**src/rtl/sqrt_oddsub_if.sv**
```systemverilog
// Start/busy/done handshake bundle for the odd-subtraction square-root unit.
// The requester drives the master side and the root unit implements the slave side.
`timescale 1ns/1ps
interface sqrt_oddsub_if #(
  parameter int unsigned W = 32
) ();
  logic             start;
  logic [W-1:0]     a;
  logic             busy;
  logic             done;
  logic [W/2-1:0]   root;
  logic [W/2:0]     rem;

  modport master (
    output start,
    output a,
    input  busy,
    input  done,
    input  root,
    input  rem
  );

  modport slave (
    input  start,
    input  a,
    output busy,
    output done,
    output root,
    output rem
  );
endinterface

```
**src/rtl/sqrt_oddsub.sv**
```systemverilog
// Integer square root by subtracting successive odd numbers 1, 3, 5, ... from the operand.
// The result is root = number of successful subtractions and rem = what is left over.
`timescale 1ns/1ps
module sqrt_oddsub #(
  parameter int unsigned W = 32
) (
  input  logic              clk,
  input  logic              rst,
  sqrt_oddsub_if.slave      bus
);
  localparam int unsigned HW = W / 2;

  typedef enum logic [0:0] {StIdle, StRun} state_e;

  state_e          state_q, state_d;
  logic [W-1:0]    r_q, r_d;
  logic [HW:0]     o_q, o_d;
  logic [HW-1:0]   c_q, c_d;
  logic [HW-1:0]   root_q, root_d;
  logic [HW:0]     rem_q, rem_d;
  logic            done_q, done_d;

  logic [W-1:0]    o_ext;
  logic            can_sub;

  assign o_ext   = W'(o_q);
  assign can_sub = (r_q >= o_ext);

  always_ff @(posedge clk or posedge rst) begin
    if (rst) begin
      state_q <= StIdle;
      r_q     <= '0;
      o_q     <= '0;
      c_q     <= '0;
      root_q  <= '0;
      rem_q   <= '0;
      done_q  <= 1'b0;
    end else begin
      state_q <= state_d;
      r_q     <= r_d;
      o_q     <= o_d;
      c_q     <= c_d;
      root_q  <= root_d;
      rem_q   <= rem_d;
      done_q  <= done_d;
    end
  end

  always_comb begin
    state_d = state_q;
    r_d     = r_q;
    o_d     = o_q;
    c_d     = c_q;
    root_d  = root_q;
    rem_d   = rem_q;
    done_d  = 1'b0;
    unique case (state_q)
      StIdle: begin
        if (bus.start) begin
          r_d     = bus.a;
          o_d     = (HW + 1)'(1);
          c_d     = '0;
          state_d = StRun;
        end
      end
      StRun: begin
        if (can_sub) begin
          r_d = r_q - o_ext;
          o_d = o_q + (HW + 1)'(2);
          c_d = c_q + HW'(1);
        end else begin
          // Residue is now below the odd term (<= 2*root+1), so it fits in HW+1 bits.
          root_d  = c_q;
          rem_d   = r_q[HW:0];
          done_d  = 1'b1;
          state_d = StIdle;
        end
      end
      default: state_d = StIdle;
    endcase
  end

  assign bus.busy = (state_q == StRun);
  assign bus.done = done_q;
  assign bus.root = root_q;
  assign bus.rem  = rem_q;

  a_done_not_busy: assert property (@(posedge clk) disable iff (rst) done_q |-> !bus.busy);
  a_odd_term:      assert property (@(posedge clk) disable iff (rst)
                                    (state_q == StRun) |-> o_q[0]);
  a_rem_range:     assert property (@(posedge clk) disable iff (rst)
                                    done_q |-> (rem_q <= {root_q, 1'b0}));
endmodule

```
**src/flat_wrapper.sv**
```systemverilog
// flat-port wrapper written by rule: the top's interface ports become plain ports
module sqrt_oddsub_flat 
#(
  parameter int unsigned W = 32
)
  (clk, rst, bus_start, bus_a, bus_busy, bus_done, bus_root, bus_rem);
  sqrt_oddsub_if #(.W(W)) bus_i ();
  input  logic clk;
  input  logic rst;
  input wire logic [$bits(bus_i.start)-1:0] bus_start;
  input wire logic [$bits(bus_i.a)-1:0] bus_a;
  output wire logic [$bits(bus_i.busy)-1:0] bus_busy;
  output wire logic [$bits(bus_i.done)-1:0] bus_done;
  output wire logic [$bits(bus_i.root)-1:0] bus_root;
  output wire logic [$bits(bus_i.rem)-1:0] bus_rem;
  assign bus_i.start = bus_start;
  assign bus_i.a = bus_a;
  assign bus_busy = bus_i.busy;
  assign bus_done = bus_i.done;
  assign bus_root = bus_i.root;
  assign bus_rem = bus_i.rem;
  sqrt_oddsub #(.W(W)) u_core (.clk(clk), .rst(rst), .bus(bus_i));
endmodule
```
**config.mk**
```make
export PLATFORM = asap7
export DESIGN_NAME = sqrt_oddsub_flat
export DESIGN_NICKNAME = d
export VERILOG_FILES = /design/src/rtl/sqrt_oddsub_if.sv /design/src/rtl/sqrt_oddsub.sv /design/src/flat_wrapper.sv
export SDC_FILE = /design/constraint.sdc
export NUM_CORES = 1
export LEC_CHECK = 0
export ABC_AREA = 1
export BUFFER_PORTS_ARGS = -buffer_cell BUFx4_ASAP7_75t_R
export CORE_MARGIN = 1
export CORE_UTILIZATION = 50
export CORNER = BC
export DETAILED_ROUTE_END_ITERATION = 8
export PLACE_DENSITY_LB_ADDON = 0.25
export SYNTH_ARGS = -nofsm -noshare
export SYNTH_HDL_FRONTEND = slang
export SYNTH_SLANG_ARGS = --single-unit
```
**constraint.sdc**
```tcl
# times in ps, capacitances in fF
create_clock -name clk -period 422 [get_ports clk]
set_clock_uncertainty 20 [all_clocks]
set_input_delay 42.2 -clock clk [delete_from_list [all_inputs] [get_ports clk]]
set_output_delay 42.2 -clock clk [all_outputs]
set_load 5 [all_outputs]
```
Word level (Yosys, flattened, before mapping). Cells that the tools add are included.

Multiplexer cells: 14. Magnitude comparators: 1. Reductions and logical operators: 2. Equal/unequal tests: 2. Bitwise operators: 2. $add $sub $neg: 3.

Operators by type and width (number): two-way mux 32 bit (2); one-hot mux 32 bit (2 select lines) (1); two-way mux 17 bit (2); one-hot mux 17 bit (2 select lines) (1); >= comparator 32 x 17 -> 1 bit (1); two-way mux 16 bit (2); one-hot mux 16 bit (2 select lines) (1); subtractor 32 x 17 -> 32 bit (1); adder 17 x 2 -> 17 bit (second input constant) (1); adder 16 x 1 -> 16 bit (second input constant) (1); two-way mux 1 bit (4); != test 2 bit (second input constant) (2); AND reduction 2 bit (2); inverter 1 bit (2); one-hot mux 1 bit (2 select lines) (1).

Bits in registers: 100. Input port bits: 35. Logic and storage cells: 31.

Logic depth before layout (Yosys ltp). Gate-level depths: netlist (run 1).

Depth after elaboration: 3. Depth in mapped cells: 13. Gate-level depth less buffers: 12.

Worst setup path before layout (run 1). OpenSTA, ideal clock, no wires.

Path type: reg-to-reg. From: register u_core.r_q[0]. To: register u_core.c_q[2]. Clock period less this slack: 305.0 ps. Setup slack: 117.0 ps. Required time: 386.4 ps. Path buffers: 2. Data arrival time: 269.4 ps. Stages on the path, launching flop included: 13. Cell sequence: DFFASRHQNx1 > INVx1 > NOR2x1 > FAx1 > NAND3x1 > NAND2x1 > AOI21x1 > OAI21x1 > AOI21x1 > NOR2x2 > BUFx6f > BUFx12f > OAI22x1.

Longest elaborated chain between the ends: 3.

Ends and longest elaborated chain: start: declaration (RTL line sqrt_oddsub.sv:16) `logic [W-1:0] r_q, r_d;`; start signal: assignment (RTL line sqrt_oddsub.sv:40) `r_q <= r_d;`; >= comparator 32 x 17 -> 1 bit (RTL line sqrt_oddsub.sv:27) `assign can_sub = (r_q >= o_ext);`; != test 2 bit (no line); AND reduction 2 bit (no line); end signal: assignment (RTL line sqrt_oddsub.sv:34) `c_q <= '0;`; end signal: assignment (RTL line sqrt_oddsub.sv:42) `c_q <= c_d;`; end: declaration (RTL line sqrt_oddsub.sv:18) `logic [HW-1:0] c_q, c_d;`.

No other way between the ends. A chain may end at the register's enable or synchronous reset.

Worst setup path in the final report (run 1).
From: register u_core.o_q[1]. To: register u_core.r_q[24].

Longest elaborated chain between the ends: 3.

Ends and longest elaborated chain: start: declaration (RTL line sqrt_oddsub.sv:17) `logic [HW:0] o_q, o_d;`; start signal: assignment (RTL line sqrt_oddsub.sv:33) `o_q <= '0;`; start signal: assignment (RTL line sqrt_oddsub.sv:41) `o_q <= o_d;`; subtractor 32 x 17 -> 32 bit / >= comparator 32 x 17 -> 1 bit (equally long branches) (RTL line sqrt_oddsub.sv:68, sqrt_oddsub.sv:27); two-way mux 32 bit / != test 2 bit (equally long branches); one-hot mux 32 bit (2 select lines) / AND reduction 2 bit (equally long branches).

Parallel ways exist; a longest one is shown, timed or not. The select of a mux whose other input is x is not followed.

==> impl_metrics.tcl, run 1 <==
set metrics [dict create \
    syn_inst 887 \
    synth-async-reset-ratio 1.00 \
    netlist_area_um2 114 \
    pwr-share-comb 0.634 \
    final_layout_size_suffix_gt1_frac 0.236 \
    cts-htree-levels 3 \
    grt_pass1_wl_um 3430 \
    crit_required_ps 439 \
    ant_nets 0 \
    synthFlopType "DFFASRHQNx1" \
    p_per_area_mw_per_mm2 17500 \
    mostFrequentLayoutCells "130 x INVx1, 116 x NAND2x1, 100 x NOR2x1, 100 x DFFASRHQNx1, 100 x TIEHIx1" \
    hold_depth 4 \
    nets 1089 \
    cp_top_family "simple AND/OR/NAND/NOR gates" \
    insertion_delay_ps 52 \
    first_pass_iters 4 \
    slew_viol_final 0 \
    power.share.switching 0.477 \
    cts_tree "built" \
    drt_iter0_drc 152 \
    n_antenna_cell 0 \
    clk_pin_slew_ps 25 \
    synth-seq-cells 100 \
    vias 7630 \
    io_pins 70 \
    crit_buf_inv 2 \
    gr-total-overflow 0 \
    period_needed_ps 368 \
    place.gp.congestion 0.586 \
    num-fill-cells 1288 \
    dr_wl_m4_um 169 \
    area_delta_synth_final_pct 13.5 \
    grt_pass1_vias 7133 \
    arrival_ps 385 \
    synthDistinctLibCells 33 \
    vdd_drop_max_v 0.00652 \
    crit_chain "INVx1 > FAx1 > NAND3x1 > NAND2x1 > AOI21x1 > OAI21x1 > AOI21x1 > NOR2x2 > INVx3 > NOR2x1 > NOR2x1" \
    num_rows 55 \
    internal-power_mw 1.18 \
    wire_per_inst_um 1.79 \
    worstSetupPathType "reg -> reg" \
    endpoint_kind "flop" \
    route.detailed.drc 0 \
    ys_seq_area_frac 0.333 \
    p_seq_frac 0.265 \
    relSlewSlack 0.582 \
    leakage_nw 69.8 \
    grt_max_degree 60 \
    cts_resized 0 \
    critPathLaunchType "flop" \
    ys_warn_count 1 \
    worst_pin_slew_ps 134 \
    grtUsageTotal 0.0913 \
    synth_top_area_cell "DFFASRHQNx1" \
    clockPowerShare 0.101 \
    reg2reg_depth 11 \
    routed_via_density 6.53 \
    max_freq_ghz 2.72 \
    rsz0062_at_grt "no" \
    avgSynthCellArea_um2 0.128 \
    fin_area_um2 129 \
    maxCapViolCount 0 \
    cp_max_fo 41 \
    hp-start "bus_a[27]" \
    initial_core_util 0.509 \
    wl_m3_um 995 \
    cts_buffers 9 \
    routed_wl_um 2090 \
    r2r_setup_slack_ps 54 \
    die_w_um 17.1 \
    run_status "complete, no violations" \
    r2r-start "u_core.o_q[1]$_DFFE_PP0P_" \
    die_y_um 17.1 \
    tns_ps 0 \
    synthTopCellsByArea "DFFASRHQNx1 33%, NAND2x1 8.9%, NOR2x1 7.7%" \
    critPathMaxStageDelay_ps 61 \
    cpMaxStageDelayCell "DFFASRHQNx1" \
    placed_area_um2 125 \
    hold_path_end "u_core.r_q[27]$_DFFE_PP0P_" \
    final_common_cell "INVx1" \
    timing.rr.end "u_core.r_q[24]$_DFFE_PP0P_" \
    wl_m2_um 874 \
    timing_hold_violations_final 0 \
    power_switching_mw 1.08 \
    design.core.area_um2 224 \
    port-buffer-count 69 \
    holdCritPathClass "in -> reg" \
    clock-sinks 100 \
    fin_crit_sh 0.871 \
    setup_viol 0 \
    cts_root_buf "BUFx4" \
    synth_top_cell_area_share 0.333 \
    hpwl_um 1570 \
    dieArea_um2 292 \
    holdWs_ps 3.06 \
    cts_buffer_depth 2 \
]
-- metal layers --
metal	global-route usage	up-vias	share of wire
M1	-	3001	-
M2	0.230	4237	0.42
M3	0.176	348	0.48
M4	0.0187	44	0.081
M5	0.0222	0	0.023
M6	0	0	0
M7	0	-	0
-- sequential cells by signal, summed over array words and instances, names as in the netlist --
register         count
u_core.bus.busy      1
u_core.bus.done      1
u_core.bus.rem      17
u_core.bus.root     16
u_core.c_q          16
u_core.o_q          17
u_core.r_q          32
-- Yosys cell counts, types with 15 or more instances --
cell type and number:
INVx1 131, NAND2x1 116, DFFASRHQNx1 100, NOR2x1 100, OAI21x1 68, AO21x1 55
AOI21x1 55, XOR2x2 47, AND2x2 32, AND3x1 29, BUFx2 22, NAND3x1 18
OAI22x1 17, XNOR2x2 15
-- through the flow --
step	worst slack (ps)	util	instances	total power, mW
after global placement	64.0	0.558	1130	2.02
after CTS	54.1	0.578	1168	2.26
after global routing	37.0	0.578	1168	2.35
after floorplan	117	-	986	1.93
after detailed placement	59.4	0.558	1130	2.03
final	54.3	0.578	1168	2.26
-- worst reg2reg max path, delay by kind of cell (launching register included) --
kind | cells | stage delay [ps]
and+or+nand+nor | 5 | 99
DFF | 1 | 61
buffers and inverters | 2 | 91
adders and majority gates | 1 | 27
AOI/OAI and AO/OA | 3 | 56
-- power groups by stage --
stage               logic, mW  clock network (mW)  registers [mW]
floorplan                1.39                   0           0.544
global placement         1.42                   0           0.605
detailed placement       1.43                   0           0.606
CTS                      1.43               0.230           0.597
global route             1.50               0.241           0.607
finish                   1.43               0.228           0.597
-- layout make-up --
cell class	instances	area (um^2)	share of cell area
Multi-Input combinational cell	605	65.2	0.504
Sequential cell	100	37.9	0.293
Timing Repair Buffer	100	9.61	0.0743
Inverter	137	6.14	0.0475
Tie cell	100	4.37	0.0338
Tap cell	110	3.21	0.0248
Clock inverter	6	1.71	0.0132
Clock buffer	10	1.15	0.00891
-- repair_timing --
| item | in CTS | in global routing |
|---|---|---|
| hold buffers | 22 | 0 |
| endpoints found under the hold margin | 32 | 0 |
| setup buffers | 0 | 0 |
-- worst max path at each step --
stage                                          from                          to  cells after the start
after floorplan           u_core.r_q[0]$_DFFE_PP0P_   u_core.c_q[2]$_DFFE_PP0P_                     12
after global placement    u_core.o_q[1]$_DFFE_PP0P_  u_core.r_q[24]$_DFFE_PP0P_                     11
after detailed placement  u_core.o_q[1]$_DFFE_PP0P_  u_core.r_q[24]$_DFFE_PP0P_                     11
after CTS                 u_core.o_q[1]$_DFFE_PP0P_  u_core.r_q[24]$_DFFE_PP0P_                     11
after global routing      u_core.o_q[1]$_DFFE_PP0P_  u_core.r_q[24]$_DFFE_PP0P_                     11
final                     u_core.o_q[1]$_DFFE_PP0P_  u_core.r_q[24]$_DFFE_PP0P_                     11
-- kinds of logic after synthesis --
family / count (synthesis) / share of synthesized area
AOI/OAI and AO/OA: 204 / 0.199
xor gates and xnor gates: 65 / 0.0919
adders and majority gates: 1 / 0.00179
buffers and inverters: 181 / 0.0947
DFF: 100 / 0.333
other: 1 / 0.000384
and+or+nand+nor: 335 / 0.279
Power figures use the tool's default switching activity.
==> inputs of run 2 (changes only) <==
--- a/config.mk
+++ b/config.mk
@@ -11,6 +11,7 @@
 export CORE_UTILIZATION = 50
 export CORNER = BC
 export DETAILED_ROUTE_END_ITERATION = 8
+export GPL_TIMING_DRIVEN = 0
 export PLACE_DENSITY_LB_ADDON = 0.25
 export SYNTH_ARGS = -nofsm -noshare
 export SYNTH_HDL_FRONTEND = slang
==> run 2 against run 1 <==
Largest cell class unchanged. Cell count increased by 3.1%. Via count is 3.3% higher. Hold slack worse by 0.54 ps. Non-clock buffer count is 36 higher. Total power grew 1.2%. Global-route usage grew 0.95 points. Die area unchanged. Critical path type unchanged. Maximum frequency increased by 3.7%.
==> impl_metrics.tcl, run 2 (synthesized netlist as in run 1, its figures left out) <==
set metrics [dict create \
    crit_required_ps 440 \
    routed_via_density 6.55 \
    route.detailed.drc 0 \
    timing_hold_violations_final 0 \
    run_status "complete, no violations" \
    cp_max_fo 10 \
    port-buffer-count 68 \
    slew_viol_final 0 \
    die_y_um 17.1 \
    p_per_area_mw_per_mm2 17100 \
    maxCapViolCount 0 \
    worstSetupPathType "reg -> reg" \
    nets 1125 \
    grt_pass1_wl_um 3680 \
    hpwl_um 1820 \
    area_delta_synth_final_pct 17.0 \
    cts_root_buf "BUFx4" \
    mostFrequentLayoutCells "130 x INVx1, 116 x NAND2x1, 100 x NOR2x1, 100 x DFFASRHQNx1, 100 x TIEHIx1" \
    relSlewSlack 0.616 \
    worst_pin_slew_ps 123 \
    gr-total-overflow 0 \
    holdCritPathClass "in -> reg" \
    wire_per_inst_um 1.91 \
    design.core.area_um2 224 \
    rsz0062_at_grt "no" \
    period_needed_ps 355 \
    arrival_ps 373 \
    vias 7885 \
    largest_register_ffs 32 \
    fin_crit_sh 0.841 \
    critPathLaunchType "flop" \
    setup_viol 0 \
    dieArea_um2 292 \
    drt_iter0_drc 108 \
    dr_wl_m4_um 208 \
    place.gp.congestion 0.584 \
    die_w_um 17.1 \
    first_pass_iters 4 \
    cts-htree-levels 3 \
    clk_pin_slew_ps 26 \
    fin_util 0.596 \
    tns_ps 0 \
    initial_core_util 0.509 \
    wl_m3_um 1100 \
    largest-register "u_core.r_q" \
    routed_wl_um 2300 \
    ant_nets 0 \
    grt_pass1_vias 7327 \
    grtUsageTotal 0.101 \
    final_common_cell "INVx1" \
    num_rows 55 \
    cts_buffer_depth 2 \
    final_layout_size_suffix_gt1_frac 0.261 \
    insertion_delay_ps 53 \
    vdd_drop_max_v 0.00638 \
    cts_resized 0 \
    n_antenna_cell 0 \
    clock-sinks 100 \
    grt_max_degree 40 \
    num-fill-cells 1279 \
    wl_m2_um 945 \
    cts_tree "built" \
    cts_buffers 9 \
    endpoint_kind "flop" \
    io_pins 70 \
    leakage_nw 75.6 \
    max_freq_ghz 2.82 \
]
==> run 2: cell count changes in the layout (fill, tap and decap cells not counted), sizes merged <==
cell     change
BUF         +36
CKINVDC      -1
INV          +1
==> run 2: per-layer routing <==
metal	track usage	share of wire	vias up
M3	0.198	0.48	387
M1	-	-	3074
M5	0.0185	0.019	2
M2	0.253	0.41	4375
M6	0	0	0
M7	0	0	-
M4	0.0225	0.090	47
==> run 2: power by group <==
part           internal, mW  leakage (nW)  switching (mW)
registers             0.428          11.1           0.122
logic                 0.693          63.0           0.814
clock network        0.0823          1.50           0.145
==> run 2: critical path, stage by stage (launching register included) <==
cell and delay, ps:
DFFASRHQNx1 59, INVx1 27, NOR2x1 15, FAx1 29, NAND3x1 16, NAND2x1 19, AOI21x1 18, OAI21x1 20
NAND2x1 20, NAND2x2 31, BUFx6f 24, AOI21x1 14, AOI21x1 11
==> run 2: worst paths after layout <==
| check | slack [ps] | from | cells past startpoint | end |
|---|---|---|---|---|
| max in group asynchronous | 289 | rst | 4 | u_core.r_q[29]$_DFFE_PP0P_ |
| setup / recovery | 67 | u_core.r_q[0]$_DFFE_PP0P_ | 12 | u_core.r_q[22]$_DFFE_PP0P_ |
| hold reg to reg | 24 | u_core.c_q[9]$_DFFE_PP0P_ | 1 | u_core.c_q[9]$_DFFE_PP0P_ |
| hold / removal | 3 | bus_a[27] | 4 | u_core.r_q[27]$_DFFE_PP0P_ |
| min in group asynchronous | 8 | rst | 3 | u_core.bus.root[11]$_DFFE_PP0P_ |
| setup reg to reg | 67 | u_core.r_q[0]$_DFFE_PP0P_ | 12 | u_core.r_q[22]$_DFFE_PP0P_ |
==> run 2: per-stage QoR <==
step	instances	total power, mW	worst slack (ps)	hold slack [ps]	instance area, um^2
floorplan	986	1.93	117	21.6	118
global placement	1164	2.05	79.9	23.5	128
detailed placement	1166	2.06	77.4	23.1	129
CTS	1204	2.29	72.7	1.26	133
global route	1204	2.37	55.3	0.00795	133
finish	1204	2.29	67.2	2.53	133
==> run 2: area by class of cell <==
cell class	count	area, um^2	share of cell area
buffer	44	4.67	0.0350
clock buffer	10	1.15	0.00864
clock inverter	6	1.50	0.0113
inverter	137	6.14	0.0460
multi-input combinational	605	65.2	0.489
sequential	100	37.9	0.284
tap	110	3.21	0.0241
tie	100	4.37	0.0328
timing repair buffer	92	9.19	0.0689
==> run 2: what timing repair did <==
action,CTS,global route
setup buffers,0,0
endpoints found under the hold margin,24,0
hold buffers,22,0
endpoints found under the setup margin,0,0
==> inputs of run 3 (changes only) <==
==> constraint.sdc (replaced) <==
# times in ps, capacitances in fF
create_clock -name clk -period 310 [get_ports clk]
set_clock_uncertainty 20 [all_clocks]
set_input_delay 31 -clock clk [delete_from_list [all_inputs] [get_ports clk]]
set_output_delay 31 -clock clk [all_outputs]
set_load 5 [all_outputs]
==> run 3 against run 2 <==
Routed wire length rose by 3.6%. Clock power grew 36%. Critical path depth increased by 1. Clock-buffer cell count unchanged. Die area unchanged. Total power grew 41%. Maximum frequency increased by 16%. Combinational power rose by 44%. Cell count up 4.6%.
==> impl_metrics.tcl, run 3 (synthesized netlist as in run 1, its figures left out) <==
set metrics [dict create \
    worstSetupStartpoint "u_core.o_q[0]$_DFFE_PP0P_" \
    port-buffer-count 68 \
    wl_m3_um 1160 \
    die_w_um 17.1 \
    routed_via_density 6.45 \
    worstSetupPathType "reg -> reg" \
    critPathMaxStageDelay_ps 59 \
    num_rows 55 \
    cts_buffers 9 \
    grt_pass1_wl_um 3750 \
    crit_chain "NOR2x1 > FAx1 > NAND3x1 > NAND2x1 > AOI21x1 > OAI21x1 > BUFx6f > NAND2x2 > NAND2x2 > BUFx6f > BUFx6f > NOR2x1 > AO21x1" \
    max_freq_ghz 3.28 \
    wl_m2_um 967 \
    clk_pin_slew_ps 26 \
    total_power_mw 3.22 \
    crit_required_ps 330 \
    arrival_ps 325 \
    routed_wl_um 2380 \
    largest-register "u_core.r_q" \
    fin_crit_sh 0.983 \
    cts_tree "built" \
    cp_max_fo 10 \
    nets 1180 \
    io_pins 70 \
    first_pass_iters 4 \
    power_switching_mw 1.50 \
    internal-power_mw 1.72 \
    cpMostUsedCell "BUFx6f" \
    gr-usage-m4 0.0222 \
    vias 8121 \
    r2r-start "u_core.o_q[0]$_DFFE_PP0P_" \
    endpoint_kind "flop" \
    slew_viol_final 0 \
    grt_pass1_vias 7553 \
    fin_cells 1259 \
    maxCapViolCount 0 \
    holdWs_ps 1.35 \
    hp-start "bus_a[7]" \
    grt_max_degree 40 \
    run_status "complete, no violations" \
    top_usage_layer "M2" \
    p_seq_frac 0.230 \
    cts_buffer_depth 2 \
    insertion_delay_ps 53 \
    grtUsageTotal 0.103 \
    clockPowerShare 0.097 \
    route.detailed.drc 0 \
    dieArea_um2 292 \
    drt_iter0_drc 136 \
    largest_register_ffs 32 \
    critPathLaunchType "flop" \
    final_layout_size_suffix_gt1_frac 0.300 \
    initial_core_util 0.509 \
    cts_root_buf "BUFx4" \
    fin_area_um2 138 \
    cpMaxStageDelayCell "DFFASRHQNx1" \
    setup_viol 0 \
    clock-sinks 100 \
    leakage_nw 80.2 \
    design.core.area_um2 224 \
    dr_wl_m4_um 210 \
    placed_area_um2 129 \
    power.share.switching 0.466 \
    vdd_drop_max_v 0.00912 \
    ant_nets 0 \
    period_needed_ps 305 \
    gr-total-overflow 0 \
    cts-htree-levels 3 \
    p_per_area_mw_per_mm2 23300 \
    timing_hold_violations_final 0 \
    area_delta_synth_final_pct 21.3 \
    worst_pin_slew_ps 123 \
    wire_per_inst_um 1.89 \
    tns_ps 0 \
    die_y_um 17.1 \
    mostFrequentLayoutCells "128 x INVx1, 114 x NAND2x1, 100 x NOR2x1, 100 x DFFASRHQNx1, 100 x TIEHIx1" \
    relSlewSlack 0.614 \
    grt_use_m2 0.255 \
    cp_top_family "simple AND/OR/NAND/NOR gates" \
    final_common_cell "INVx1" \
    pwr-share-comb 0.673 \
    use_m3 0.205 \
    hpwl_um 1820 \
    place.gp.congestion 0.584 \
    crit_buf_inv 3 \
    holdCritPathClass "in -> reg" \
    n_antenna_cell 0 \
    placed_cells 1166 \
]
==> run 3: area by class of cell <==
type	instances	area, um^2
repair buffers	147	13.8
flip-flops and latches	100	37.9
tie cells	100	4.37
clock buffers	10	1.15
inverters	137	6.20
clock inverters	6	1.50
fillers	1253	85.5
well taps	110	3.21
multi-input cells	605	65.3
plain buffers	44	4.83
==> run 3: what timing repair did <==
item,in CTS,in global routing
setup buffers,10,13
hold buffers,52,2
endpoints found under the hold margin,63,2
endpoints found under the setup margin,98,73
pin swaps,7,6
gates resized for setup,6,3
==> run 3: metal layers <==
layer,share of wire,up-vias
M1,-,3183
M2,0.41,4517
M3,0.49,369
M4,0.088,52
M5,0.020,0
M6,0,0
M7,0,-
==> run 3: worst paths after layout <==
| check | cells after the start | slack (ps) | to |
|---|---|---|---|
| max in group asynchronous | 5 | 176 | u_core.r_q[26]$_DFFE_PP0P_ |
| min in group asynchronous | 4 | 10 | u_core.bus.root[12]$_DFFE_PP0P_ |
| worst max register to register | 13 | 5 | u_core.bus.root[3]$_DFFE_PP0P_ |
| worst max-delay path | 13 | 5 | u_core.bus.root[3]$_DFFE_PP0P_ |
| worst min register to register | 1 | 24 | u_core.c_q[9]$_DFFE_PP0P_ |
| worst min-delay path | 5 | 1 | u_core.r_q[7]$_DFFE_PP0P_ |
==> run 3: power groups by stage <==
stage          combinational (mW)  clock (mW)  sequential, mW
5_1_grt                      2.26       0.328           0.748
6_report                     2.17       0.311           0.739
3_3_place_gp                 2.02           0           0.764
4_1_cts                      2.09       0.314           0.746
2_1_floorplan                1.89           0           0.741
3_5_place_dp                 2.04           0           0.762
==> run 3: stage by stage <==
stage | utilization | setup slack [ps]
2_1_floorplan | - | 4.97
3_3_place_gp | 0.574 | -32.1
3_5_place_dp | 0.577 | -34.6
4_1_cts | 0.611 | 0.444
5_1_grt | 0.618 | -1.49
6_report | 0.618 | 5.28
==> run 3: worst reg2reg max path: cells and delay by family, from the launching register on <==
kind	cells	stage delay, ps
buf+inv	3	53
flops	1	59
fa+ha+maj	1	23
compound gates	3	41
simple gates	6	97
